**src/rtl/instr_decode_stage.sv**
```systemverilog
// RV32 decode stage: each accepted word is decoded at push time and stored in a
// 2-entry FIFO. The head entry is held in dedicated registers so every output
// comes straight from a flop. Saturating counters track pops and illegal pops.
module instr_decode_stage #(
  parameter int unsigned CNT_W = 16
) (
  input  logic             clk,
  input  logic             rst_n,
  input  logic             in_valid,
  output logic             in_ready,
  input  logic [31:0]      instr,
  input  logic [31:0]      pc,
  input  logic             flush,
  output logic             out_valid,
  input  logic             out_ready,
  output logic [31:0]      out_pc,
  output logic [2:0]       funct3,
  output logic [11:0]      imm,
  output logic [4:0]       rd,
  output logic [4:0]       rs1,
  output logic [4:0]       rs2,
  output logic [1:0]       cls,
  output logic             sra,
  output logic             illegal,
  output logic [CNT_W-1:0] dec_count,
  output logic [CNT_W-1:0] ill_count
);

  typedef enum logic [1:0] {EMPTY, ONE, FULL} state_e;

  typedef struct packed {
    logic [31:0] pc;
    logic [2:0]  f3;
    logic [11:0] imm;
    logic [4:0]  rd;
    logic [4:0]  rs1;
    logic [4:0]  rs2;
    logic [1:0]  cls;
    logic        sra;
    logic        ill;
  } entry_t;

  localparam logic [6:0] OPC_OPIMM = 7'b0010011;
  localparam logic [6:0] OPC_OP    = 7'b0110011;
  localparam logic [6:0] OPC_LOAD  = 7'b0000011;
  localparam logic [6:0] F7_ALT    = 7'b0100000;

  state_e           state_q, state_d;
  logic             live_q;
  entry_t           mem_q [2];
  entry_t           head_q, head_d, dec_e;
  logic             wr_ptr_q, rd_ptr_q;
  logic             push, pop;
  logic [CNT_W-1:0] dec_cnt_q, ill_cnt_q;
  logic [6:0]       opcode, funct7;
  logic [2:0]       f3;

  // Decode the incoming word into a FIFO entry
  always_comb begin
    opcode    = instr[6:0];
    funct7    = instr[31:25];
    f3        = instr[14:12];
    dec_e     = '0;
    dec_e.pc  = pc;
    dec_e.f3  = f3;
    dec_e.imm = instr[31:20];
    dec_e.rd  = instr[11:7];
    dec_e.rs1 = instr[19:15];
    dec_e.rs2 = instr[24:20];
    case (opcode)
      OPC_OPIMM: begin
        dec_e.cls = 2'd0;
        if (f3 == 3'b001)      dec_e.ill = (funct7 != 7'b0);
        else if (f3 == 3'b101) dec_e.ill = !((funct7 == 7'b0) || (funct7 == F7_ALT));
        else                   dec_e.ill = 1'b0;
      end
      OPC_OP: begin
        dec_e.cls = 2'd1;
        dec_e.ill = !((funct7 == 7'b0) ||
                      ((funct7 == F7_ALT) && ((f3 == 3'b000) || (f3 == 3'b101))));
      end
      OPC_LOAD: begin
        dec_e.cls = 2'd2;
        dec_e.ill = (f3 inside {3'b011, 3'b110, 3'b111});
      end
      default: begin
        dec_e.cls = 2'd3;
        dec_e.ill = 1'b1;
      end
    endcase
    dec_e.sra = ((f3 == 3'b101) && (dec_e.cls[1] == 1'b0)) ? instr[30] : 1'b0;
  end

  // FIFO occupancy state register; live_q keeps in_ready low until the first edge after reset
  always_ff @(posedge clk or negedge rst_n) begin
    if (!rst_n) begin
      state_q <= EMPTY;
      live_q  <= 1'b0;
    end else begin
      state_q <= state_d;
      live_q  <= 1'b1;
    end
  end

  // Next occupancy from push/pop, flush overrides both
  always_comb begin
    state_d = state_q;
    if (flush) begin
      state_d = EMPTY;
    end else begin
      case (state_q)
        EMPTY:   if (push) state_d = ONE;
        ONE:     if (push && !pop) state_d = FULL;
                 else if (!push && pop) state_d = EMPTY;
        FULL:    if (pop) state_d = ONE;
        default: state_d = EMPTY;
      endcase
    end
  end

  // Handshake outputs derived from occupancy only
  always_comb begin
    out_valid = (state_q != EMPTY);
    in_ready  = live_q && (state_q != FULL);
  end

  // Transfer qualification; flush cancels both transfers
  always_comb begin
    push = in_valid && in_ready && !flush;
    pop  = out_valid && out_ready && !flush;
  end

  // Next head: the new word when it lands in an empty (or draining single) FIFO,
  // the second slot when FULL pops; otherwise the last head is held
  always_comb begin
    head_d = head_q;
    if (push && ((state_q == EMPTY) || pop)) head_d = dec_e;
    else if (pop && (state_q == FULL))       head_d = mem_q[~rd_ptr_q];
  end

  // Storage, pointers and head register
  always_ff @(posedge clk or negedge rst_n) begin
    if (!rst_n) begin
      mem_q    <= '{default: '0};
      head_q   <= '0;
      wr_ptr_q <= 1'b0;
      rd_ptr_q <= 1'b0;
    end else if (flush) begin
      wr_ptr_q <= 1'b0;
      rd_ptr_q <= 1'b0;
    end else begin
      head_q <= head_d;
      if (push) begin
        mem_q[wr_ptr_q] <= dec_e;
        wr_ptr_q        <= ~wr_ptr_q;
      end
      if (pop) rd_ptr_q <= ~rd_ptr_q;
    end
  end

  // Saturating statistics counters, advanced on pops only
  always_ff @(posedge clk or negedge rst_n) begin
    if (!rst_n) begin
      dec_cnt_q <= '0;
      ill_cnt_q <= '0;
    end else if (pop) begin
      if (dec_cnt_q != '1)               dec_cnt_q <= dec_cnt_q + CNT_W'(1);
      if (head_q.ill && ill_cnt_q != '1) ill_cnt_q <= ill_cnt_q + CNT_W'(1);
    end
  end

  // Head fields straight from the head register
  always_comb begin
    out_pc    = head_q.pc;
    funct3    = head_q.f3;
    imm       = head_q.imm;
    rd        = head_q.rd;
    rs1       = head_q.rs1;
    rs2       = head_q.rs2;
    cls       = head_q.cls;
    sra       = head_q.sra;
    illegal   = head_q.ill;
    dec_count = dec_cnt_q;
    ill_count = ill_cnt_q;
  end

endmodule
```
**config.mk**
```make
export PLATFORM = ihp-sg13g2
export DESIGN_NAME = instr_decode_stage
export DESIGN_NICKNAME = d
export VERILOG_FILES = /design/src/rtl/instr_decode_stage.sv
export SDC_FILE = /design/constraint.sdc
export NUM_CORES = 1
export LEC_CHECK = 0
export BUFFER_PORTS_ARGS = -buffer_cell sg13g2_buf_2
export CORE_MARGIN = 20
export CORE_UTILIZATION = 40
export CTS_BUF_LIST = sg13g2_buf_8
export CTS_CLUSTER_SIZE = 7
export DETAILED_ROUTE_END_ITERATION = 8
export GPL_TIMING_DRIVEN = 0
export PLACE_DENSITY_LB_ADDON = 0.05
export SLEW_MARGIN = 20
export SYNTH_ARGS = -nofsm -noshare
export SYNTH_HDL_FRONTEND = slang
export SYNTH_SLANG_ARGS = --single-unit
export TNS_END_PERCENT = 10
```
**constraint.sdc**
```tcl
create_clock -name clk -period 2.1 [get_ports clk]
set_input_delay 0.525 -clock clk [delete_from_list [all_inputs] [get_ports clk]]
set_output_delay 0.525 -clock clk [all_outputs]
set_load 0.01 [all_outputs]
```
==> run metrics, run 1 <==
final setup violation count 0; vias in the first global route 7817; syn_nets 910; # DRC 0; #FFs+latches synth 220; peak supply drop 8.18 mV; r2r setup slk 0.21 ns; pin count of the biggest net entering global routing 9; Post-synth top cells 220 x dfrbpq_1, 153 x mux2_1, 86 x nand2_1; Register-to-Register Path Depth 10; Final Core Density 0.476; drt wl/cell 35.3 µm; TritonCTS buffer count 41; simple-gate area share of the yosys netlist 0.110; Sw Pwr 1.98 mW; CTS tree done; layout net count 1194; WP data required 2.23 ns; Rows 55; Worst Path Arrival 2.02 ns; FF/Latch Area 10800 µm²; Yosys top cell area share 0.604; Starting Density 0.407; xor and xnor area share after synthesis 0.0163; static leakage 1560 nW; instance count of the mapped netlist 841; share of cells above drive strength 1 0.199; I/O pins 169; CTS max path bufs 3; Max-slew headroom 0.823; HP Start funct3[0]$_DFFE_PN0P_; Post-Layout Cell Count 1124; RR Startpoint state_q[1]$_DFFE_PN0P_; Final WS setup 0.211 ns; clock slew at reported path FFs 0.03 ns; root buf cell buf_8; DP Wirelength 30300 µm; cells along the critical path buf_8 -> or2_1 -> buf_4 -> buf_1 -> a21oi_1 -> nor2_1 -> buf_1 -> buf_1 -> buf_1 -> a221oi_1; Worst Hold Class flop to flop; clock network fraction of total power 0.233; postcts setup bufs 0; post-CTS sizing 0; first-pass GRT wire length 58200 µm; Sw Share 0.181; Total Routing Usage GR 0.0821; Least-Margin Pin Slew 0.443 ns; Setup CP Type flop to flop; port bufs 162; Cell Pwr Density 526 nW/µm²; Hold Crit Depth 2; Most Frequent Cell on Critical Path buf_1; crit start category flop; footprint of the multi-input gates 6330 µm²; placed cells 1082; Hold Path Sink funct3[0]$_DFFE_PN0P_; status finished clean; Layout area overhead 16.9%; Final Skew 0.00571 ns; RSZ-0062 raised after global routing false; drt pass-1 iters 4; CP peak stage delay 0.34 ns; DIE HEIGHT 251 µm; Ys Warns 1; overall die area 63100 µm²; antenna cells 0; Worst setup EP type flop; fillers 2528; post-synthesis average cell area 21.2 µm²; # H-tree levels 3; Slew Limit Fails 0; internal power 8.98 mW; Area contributors post-synth dfrbpq_1 60%, mux2_1 16%, nand2_1 3.5%; # clock sinks 220; Cell Area, Synth 17800 µm²; Tmin final 1.89 ns; Seq pwr share 0.644; ys flop type dfrbpq_1; Routed Antenna Nets 0; r2r endpoint out_pc[20]$_DFFE_PN0P_; worst-path fanout max 8; fmax 529 MHz; max-fanout violation count 0; Synth cell types 31; sequential fraction of the synthesis area 0.604; MaxCap Viol Count 0; Core ar. 43800 µm²; hold violation count in the final report 0; Logic pwr share 0.123; via count 7010; Compound-Gate Fraction of Synth Area 0.0728; largest family of logic cells by synthesized area multiplexers; most frequent cell after synthesis dfrbpq_1; Post-Route WL 39600 µm; GPL Wtd Cong 0.509; Die X 251 µm; slowest cell on the critical path a21oi_1; Tapcells 0; GR Overflow Total 0; Pwr Total 11.0 mW; period utilisation layout 0.900; multiplexer area fraction after synthesis 0.156; Clk Latency, worst-skew pair 0.28 ns; initial antenna violation count 0; Post-Place Setup Slack -0.0335 ns; DR vias/cell 6.24; leading area contributor after synthesis dfrbpq_1; DR iter-0 viols 240; hold_buf cts 0
==> state kept, by name, summed over array words and instances, names as in the netlist <==
register	count
ill_count	16
cls	2
rd_ptr_q	1
rs1	5
live_q	1
illegal	1
rd	5
state_q	2
sra	1
mem_q	122
dec_count	16
funct3	3
imm	12
wr_ptr_q	1
out_pc	32
==> worst max-delay path, delay by kind of cell (launching register included) <==
kind                   cells  cell delay, ns
buffers and inverters      6            0.82
DFF                        1            0.18
and+or+nand+nor            2            0.20
AOI/OAI and AO/OA          2            0.53
==> how the worst max path moves through the flow <==
stage / startpoint / endpoint / slack, ns / cells past startpoint
after floorplan: out_ready / ill_count[13]$_DFFE_PN0P_ / 0.50 / 6
after global placement: rst_n / out_pc[16]$_DFFE_PN0P_ / -1.55 / 1
after detailed placement: flush / out_pc[25]$_DFFE_PN0P_ / -0.03 / 8
after CTS: state_q[1]$_DFFE_PN0P_ / out_pc[25]$_DFFE_PN0P_ / 0.14 / 10
after global routing: state_q[1]$_DFFE_PN0P_ / out_pc[23]$_DFFE_PN0P_ / 0.007 / 10
final: state_q[1]$_DFFE_PN0P_ / out_pc[20]$_DFFE_PN0P_ / 0.21 / 10
==> cell families after synthesis <==
kind of cell | count (synthesis)
other | 1
and+or+nand+nor | 230
AOI/OAI and AO/OA | 119
buffers and inverters | 98
muxes | 153
xor gates and xnor gates | 20
DFF | 220
==> layout by cell type, fill, tap and decap left out, types with 10 or more instances in the layout <==
master and instances:
inv_1 32, buf_2 177, dfrbpq_1 220, nand2b_1 31, a221oi_1 27, nand2_1 86
and4_1 10, nor2_1 50, nand4_1 15, a22oi_1 34, nand3_1 10, o21ai_1 39
xnor2_1 13, buf_1 127, a21oi_1 16, buf_8 43, mux2_1 153
==> power groups by stage <==
stage / Combinational, mW / Clock (mW) / Sequential [mW]
finish: 1.35 / 2.55 / 7.06
detailed placement: 1.37 / 0 / 7.10
CTS: 1.38 / 2.58 / 7.06
floorplan: 0.775 / 0 / 7.08
global placement: 1.32 / 0 / 7.15
global route: 1.50 / 2.74 / 7.12
==> metrics by stage <==
step / hold WS [ns] / TNS [ns] / cell area, µm²
after floorplan: 0.262 / 0 / 17800
after global placement: 0.275 / -321.08 / 19300
after detailed placement: 0.279 / -0.558 / 19900
after CTS: 0.289 / 0 / 20900
after global routing: 0.301 / 0 / 20900
final: 0.285 / 0 / 20900
==> layer usage <==
metal	wire [µm]	global-route usage	up-vias
Metal5	0	0	-
Metal4	257	0	0
Metal3	18900	0.143	42
Metal2	20400	0.190	3280
Metal1	-	-	3688
==> cell type report <==
| type | instances | share of cell area |
|---|---|---|
| flip-flops and latches | 220 | 0.517 |
| multi-input cells | 522 | 0.303 |
| repair buffers | 241 | 0.0980 |
| tie cells | 1 | 0.000348 |
| clock inverters | 1 | 0.000522 |
| clock buffers | 41 | 0.0464 |
| inverters | 32 | 0.00835 |
| plain buffers | 66 | 0.0262 |
(Power assumes the default switching activity.)
==> run 2, diff against run 1 <==
Settings changed: CORE_MARGIN 20 to unset.
Clock period 2.1 ns to 2.2 ns, I/O delays scaled along.
==> run 2 against run 1 <==
Global-route usage is 0.22 points higher. Highest routed layer unchanged. Worst hold slack about the same. Critical endpoint is now mem_q[116]$_DFFE_PN0P_. Wire length is 1.7% lower. Clock-buffer cell count stayed put.
==> run metrics, run 2 (same netlist as run 1, synthesis figures left out) <==
hold_buf cts 0 (unchanged); Slew Limit Fails 0 (unchanged); clock network fraction of total power 0.233 (about the same); clock slew at reported path FFs 0.03 ns (about the same); I/O pins 169 (unchanged); DIE HEIGHT 246 µm (-2.0%); layout net count 1196 (+0.17%); port bufs 162 (unchanged); Cell Area, Placed 19900 µm² (about the same); internal power 8.57 mW (-4.5%); Final Core Density 0.476 (about the same); cells along the critical path buf_2 -> nand2_1 -> nor3_1 -> nor2b_1 -> buf_1 -> buf_2 -> buf_1 -> mux2_1; TritonCTS buffer count 41 (unchanged); max-fanout violation count 0 (unchanged); Biggest register mem_q; Cell Pwr Density 501 nW/µm² (-4.7%); WP data required 2.35 ns (+0.12 ns); Sw Pwr 1.88 mW (-4.9%); peak supply drop 18.9 mV (+130%); Setup CP Type primary input to flop; period utilisation layout 0.858; worst-path fanout max 8 (unchanged); CP peak stage delay 0.31 ns (-0.03 ns); DR iter-0 viols 294 (+23%); Die X 246 µm (-2.0%); share of cells above drive strength 1 0.199 (-0.000354); Post-Route WL 39000 µm (-1.7%); commonest cells after routing, fill and taps aside 220 x dfrbpq_1, 177 x buf_2, 153 x mux2_1; vias in the first global route 8031 (+2.7%); # clock sinks 220 (unchanged); hold violation count in the final report 0 (unchanged); Core ar. 43800 µm² (unchanged); # H-tree levels 3 (unchanged); crit-path leading delay family buffers and inverters; Logic pwr share 0.123 (about the same); Worst Path Arrival 2.04 ns (+0.02 ns); status finished clean; Tmin final 1.89 ns; CTS max path bufs 3 (unchanged); Starting Density 0.407 (unchanged); Max-slew headroom 0.822 (-0.00128); GR Overflow Total 0 (unchanged); leading cell type in the layout, fill and taps excluded dfrbpq_1; Rows 55 (unchanged); Seq pwr share 0.644 (about the same); Worst Hold Class flop to flop; max FFs per register 122 (unchanged); # DRC 0 (unchanged); CP bufs+invs 4 (-2); crit start category primary input; Clk Latency, worst-skew pair 0.27 ns (about the same); RSZ-0062 raised after global routing false; via count 7058 (+0.68%); Routed Antenna Nets 0 (unchanged); MaxCap Viol Count 0 (unchanged); slowest cell on the critical path buf_1; drt pass-1 iters 4 (unchanged); CTS tree done; Layout area overhead 17.0% (about the same); root buf cell buf_8; GPL Wtd Cong 0.535 (+5.2%); final setup violation count 0 (unchanged); overall die area 60600 µm² (-3.9%); Final Instance Area 20900 µm² (about the same); Final WS setup 0.312 ns (+0.102 ns); DP Wirelength 29700 µm (-2.0%); Total Routing Usage GR 0.0844 (+0.00223); Worst setup EP type flop; pin count of the biggest net entering global routing 9 (unchanged); Final Skew 0.00741 ns (+0.00170 ns); static leakage 1560 nW (about the same); fmax 530 MHz; r2r setup slk 0.34 ns (+0.13 ns); drt wl/cell 34.6 µm (-1.8%); Least-Margin Pin Slew 0.447 ns (+0.00321 ns); Sw Share 0.180 (-0.000557); post-CTS sizing 0 (unchanged); DR vias/cell 6.27 (+0.51%); postcts setup bufs 0 (unchanged); Pwr Total 10.5 mW (-4.6%); initial antenna violation count 0 (unchanged); antenna cells 0 (unchanged); Post-Place Setup Slack 0.0204 ns (+0.0540 ns); first-pass GRT wire length 58400 µm (+0.31%); fillers 2517 (-0.44%); Tapcells 0 (unchanged)
[run 2: changes by cell type in the layout (fill, tap and decap cells not counted)]
cell	change
buf_1	+2
[run 2: worst paths after layout]
path	start	endpoint	cells past startpoint
max in group asynchronous	rst_n	mem_q[1]$_DFFE_PN0P_	5
worst min-delay path	mem_q[1]$_DFFE_PN0P_	mem_q[1]$_DFFE_PN0P_	2
worst max-delay path	in_valid	mem_q[116]$_DFFE_PN0P_	8
worst min register to register	mem_q[1]$_DFFE_PN0P_	mem_q[1]$_DFFE_PN0P_	2
worst max register to register	state_q[1]$_DFFE_PN0P_	out_pc[22]$_DFFE_PN0P_	10
min in group asynchronous	rst_n	out_pc[19]$_DFFE_PN0P_	3
[run 2: area by class of cell]
| cell class | instances | area (µm²) | share of cell area |
|---|---|---|---|
| inverter | 32 | 174 | 0.00835 |
| tie | 1 | 7.26 | 0.000348 |
| multi-input combinational | 522 | 6330 | 0.303 |
| clock inverter | 1 | 10.9 | 0.000522 |
| buffer | 66 | 546 | 0.0262 |
| clock buffer | 41 | 967 | 0.0463 |
| sequential | 220 | 10800 | 0.516 |
| timing repair buffer | 243 | 2060 | 0.0986 |
[run 2: power by group through the flow]
stage               clock, mW  sequential [mW]  combinational [mW]
floorplan                   0             6.76               0.740
global placement            0             6.83                1.25
detailed placement          0             6.78                1.30
CTS                      2.46             6.74                1.31
global route             2.62             6.80                1.42
finish                   2.43             6.74                1.29
[run 2: worst reg2reg max path, stage delays in order (launching register included)]
cell,delay (ns)
dfrbpq_1,0.18
buf_8,0.08
or2_1,0.10
buf_4,0.08
buf_1,0.14
a21oi_1,0.32
nor2_1,0.10
buf_1,0.18
buf_1,0.16
buf_1,0.20
a221oi_1,0.19
[run 2: metal layers]
layer / global-route usage / up-vias / wire length [µm]
Metal5: 0 / - / 0
Metal3: 0.145 / 26 / 18600
Metal2: 0.197 / 3340 / 20200
Metal4: 0 / 0 / 160
Metal1: - / 3692 / -
[run 2: per-stage QoR]
step	TNS (ns)	hold slack (ns)	instances
after global routing	0	0.300	1126
after detailed placement	0	0.277	1084
after global placement	-300.39	0.272	1003
after floorplan	0	0.262	841
after CTS	0	0.285	1126
final	0	0.285	1126
==> run 3, diff against run 2 <==
Settings changed: CORE_UTILIZATION 40 to 55, CTS_BUF_LIST sg13g2_buf_8 to unset.
==> run 3 against run 2 <==
Power grew 12%. Fmax decreased by 2.9%. Final cell count shrank 0.18%. Critical path depth increased by 2. Critical path type is now flop to flop. Largest cell class unchanged.
==> run metrics, run 3 (same netlist as run 1, synthesis figures left out) <==
status finished clean; internal power 9.61 mW (+12%); Setup CP Type flop to flop; Seq pwr share 0.579 (-0.065); placed cells 1082 (-0.18%); # clock sinks 220 (unchanged); # DRC 0 (unchanged); CTS tree done; postcts setup bufs 0 (unchanged); overall die area 46300 µm² (-24%); Least-Margin Pin Slew 0.408 ns (-0.0388 ns); CP peak stage delay 0.34 ns (+0.03 ns); vias in the first global route 7775 (-3.2%); Cell Pwr Density 541 nW/µm² (+8.0%); worst-path fanout max 8 (unchanged); Routed Metal2 length 19000 µm (-5.8%); GPL Wtd Cong 0.514 (-3.9%); Tmin final 1.94 ns (+0.0569 ns); Die X 215 µm (-13%); Logic pwr share 0.111 (-0.012); pin count of the biggest net entering global routing 9 (unchanged); Max-slew headroom 0.837 (+0.0155); max-fanout violation count 0 (unchanged); peak supply drop 8.81 mV (-53%); Most Frequent Cell on Critical Path buf_1; layout net count 1194 (-0.17%); initial antenna violation count 0 (unchanged); hold violation count in the final report 0 (unchanged); Clk Latency, worst-skew pair 0.29 ns (+0.02 ns); fmax 514 MHz (-2.9%); port bufs 162 (unchanged); FF/Latch Area 10800 µm² (unchanged); Metal4 wire len 365 µm (+130%); Rows 47 (-15%); hold_buf cts 0 (unchanged); fillers 1459 (-42%); max FFs per register 122 (unchanged); MaxCap Viol Count 0 (unchanged); Worst Hold Class flop to flop; static leakage 808 nW (-48%); DIE HEIGHT 215 µm (-13%); Routed Antenna Nets 0 (unchanged); Post-Layout Cell Count 1124 (-0.18%); top sig layer Metal4; footprint of the multi-input gates 6330 µm² (unchanged); period utilisation layout 0.884 (+0.0259); Core ar. 31900 µm² (-27%); commonest cells after routing, fill and taps aside 220 x dfrbpq_1, 177 x buf_2, 153 x mux2_1; Worst Path Arrival 2.08 ns (+0.04 ns); Pwr Total 11.7 mW (+12%); leading cell type in the layout, fill and taps excluded dfrbpq_1; Metal3 routed WL 17400 µm (-6.5%); via count 7151 (+1.3%); # H-tree levels 3 (unchanged); DR vias/cell 6.36 (+1.5%); drt wl/cell 32.7 µm (-5.4%); RSZ-0062 raised after global routing false; CTS max path bufs 3 (unchanged); Total Routing Usage GR 0.105 (+0.0205); WP data required 2.34 ns (about the same); GR Overflow Total 0 (unchanged); share of cells above drive strength 1 0.199 (+0.000354); TritonCTS buffer count 41 (unchanged); first-pass GRT wire length 55600 µm (-4.7%); DR iter-0 viols 348 (+18%); clock slew at reported path FFs 0.02 ns (about the same); post-CTS sizing 0 (unchanged); I/O pins 169 (unchanged); DP Wirelength 28000 µm (-6.0%); Slew Limit Fails 0 (unchanged); cells along the critical path buf_8 -> or2_1 -> buf_4 -> buf_1 -> a21oi_1 -> nor2_1 -> buf_1 -> buf_1 -> buf_1 -> a221oi_1; antenna cells 0 (unchanged); slowest cell on the critical path a21oi_1; Final Skew 0.00559 ns (-0.00182 ns); Layout area overhead 20.8%; Sw Pwr 2.04 mW (+8.5%); final setup violation count 0 (unchanged); clock network fraction of total power 0.310 (+0.077); Worst setup EP type flop; Biggest register mem_q; root buf cell buf_8; Post-Route WL 36800 µm (-5.6%); Sw Share 0.175 (-0.00486); drt pass-1 iters 4 (unchanged); crit start category flop; Tapcells 0 (unchanged); Starting Density 0.559 (+0.152)
==> run 3: cell types whose count changed in the layout (fill, tap and decap cells not counted), sizes merged <==
cell | before | now
buf | 350 | 348
==> run 3: stage by stage <==
stage	instance area [µm²]	hold slack (ns)	worst slack [ns]	TNS, ns	util
3_5_place_dp	19900	0.277	-0.000524	-0.000626	0.623
4_1_cts	21600	0.288	0.265	0	0.676
2_1_floorplan	17800	0.262	0.578	0	-
6_report	21600	0.285	0.255	0	0.676
5_1_grt	21600	0.301	0.117	0	0.676
3_3_place_gp	19300	0.273	-1.31	-267.36	0.605
==> run 3: final cells by class <==
type	count	share of cell area
Sequential cell	220	0.500
Multi-Input combinational cell	522	0.294
Timing Repair Buffer	241	0.0948
Clock buffer	41	0.0772
Buffer	66	0.0253
Inverter	32	0.00808
Clock inverter	1	0.000505
Tie cell	1	0.000337
==> run 3: power by group through the flow <==
stage	combinational, mW	clock (mW)	sequential (mW)
after floorplan	0.740	0	6.76
after global placement	1.24	0	6.82
after detailed placement	1.30	0	6.79
after CTS	1.31	3.63	6.76
after global routing	1.42	3.77	6.82
final	1.29	3.61	6.75
==> run 3: path summary, 6_finish.rpt <==
| path | slack (ns) | start | cells past startpoint | end |
|---|---|---|---|---|
| max in group asynchronous | 0.85 | rst_n | 5 | mem_q[112]$_DFFE_PN0P_ |
| setup reg to reg | 0.26 | state_q[1]$_DFFE_PN0P_ | 10 | out_pc[23]$_DFFE_PN0P_ |
| setup / recovery | 0.26 | state_q[1]$_DFFE_PN0P_ | 10 | out_pc[23]$_DFFE_PN0P_ |
| min in group asynchronous | 0.76 | rst_n | 3 | out_pc[14]$_DFFE_PN0P_ |
| hold reg to reg | 0.29 | out_pc[4]$_DFFE_PN0P_ | 2 | out_pc[4]$_DFFE_PN0P_ |
| hold / removal | 0.29 | out_pc[4]$_DFFE_PN0P_ | 2 | out_pc[4]$_DFFE_PN0P_ |
==> run 3: worst max-delay path: cells and delay by family, from the launching register on <==
kind,cells,cell delay [ns]
DFF,1,0.18
and+or+nand+nor,2,0.20
buffers and inverters,6,0.89
AOI/OAI and AO/OA,2,0.54
==> run 3: layer usage <==
metal / up-vias / global-route usage
Metal5: - / 0
Metal4: 0 / 0.00181
Metal3: 56 / 0.178
Metal2: 3404 / 0.246
Metal1: 3691 / -
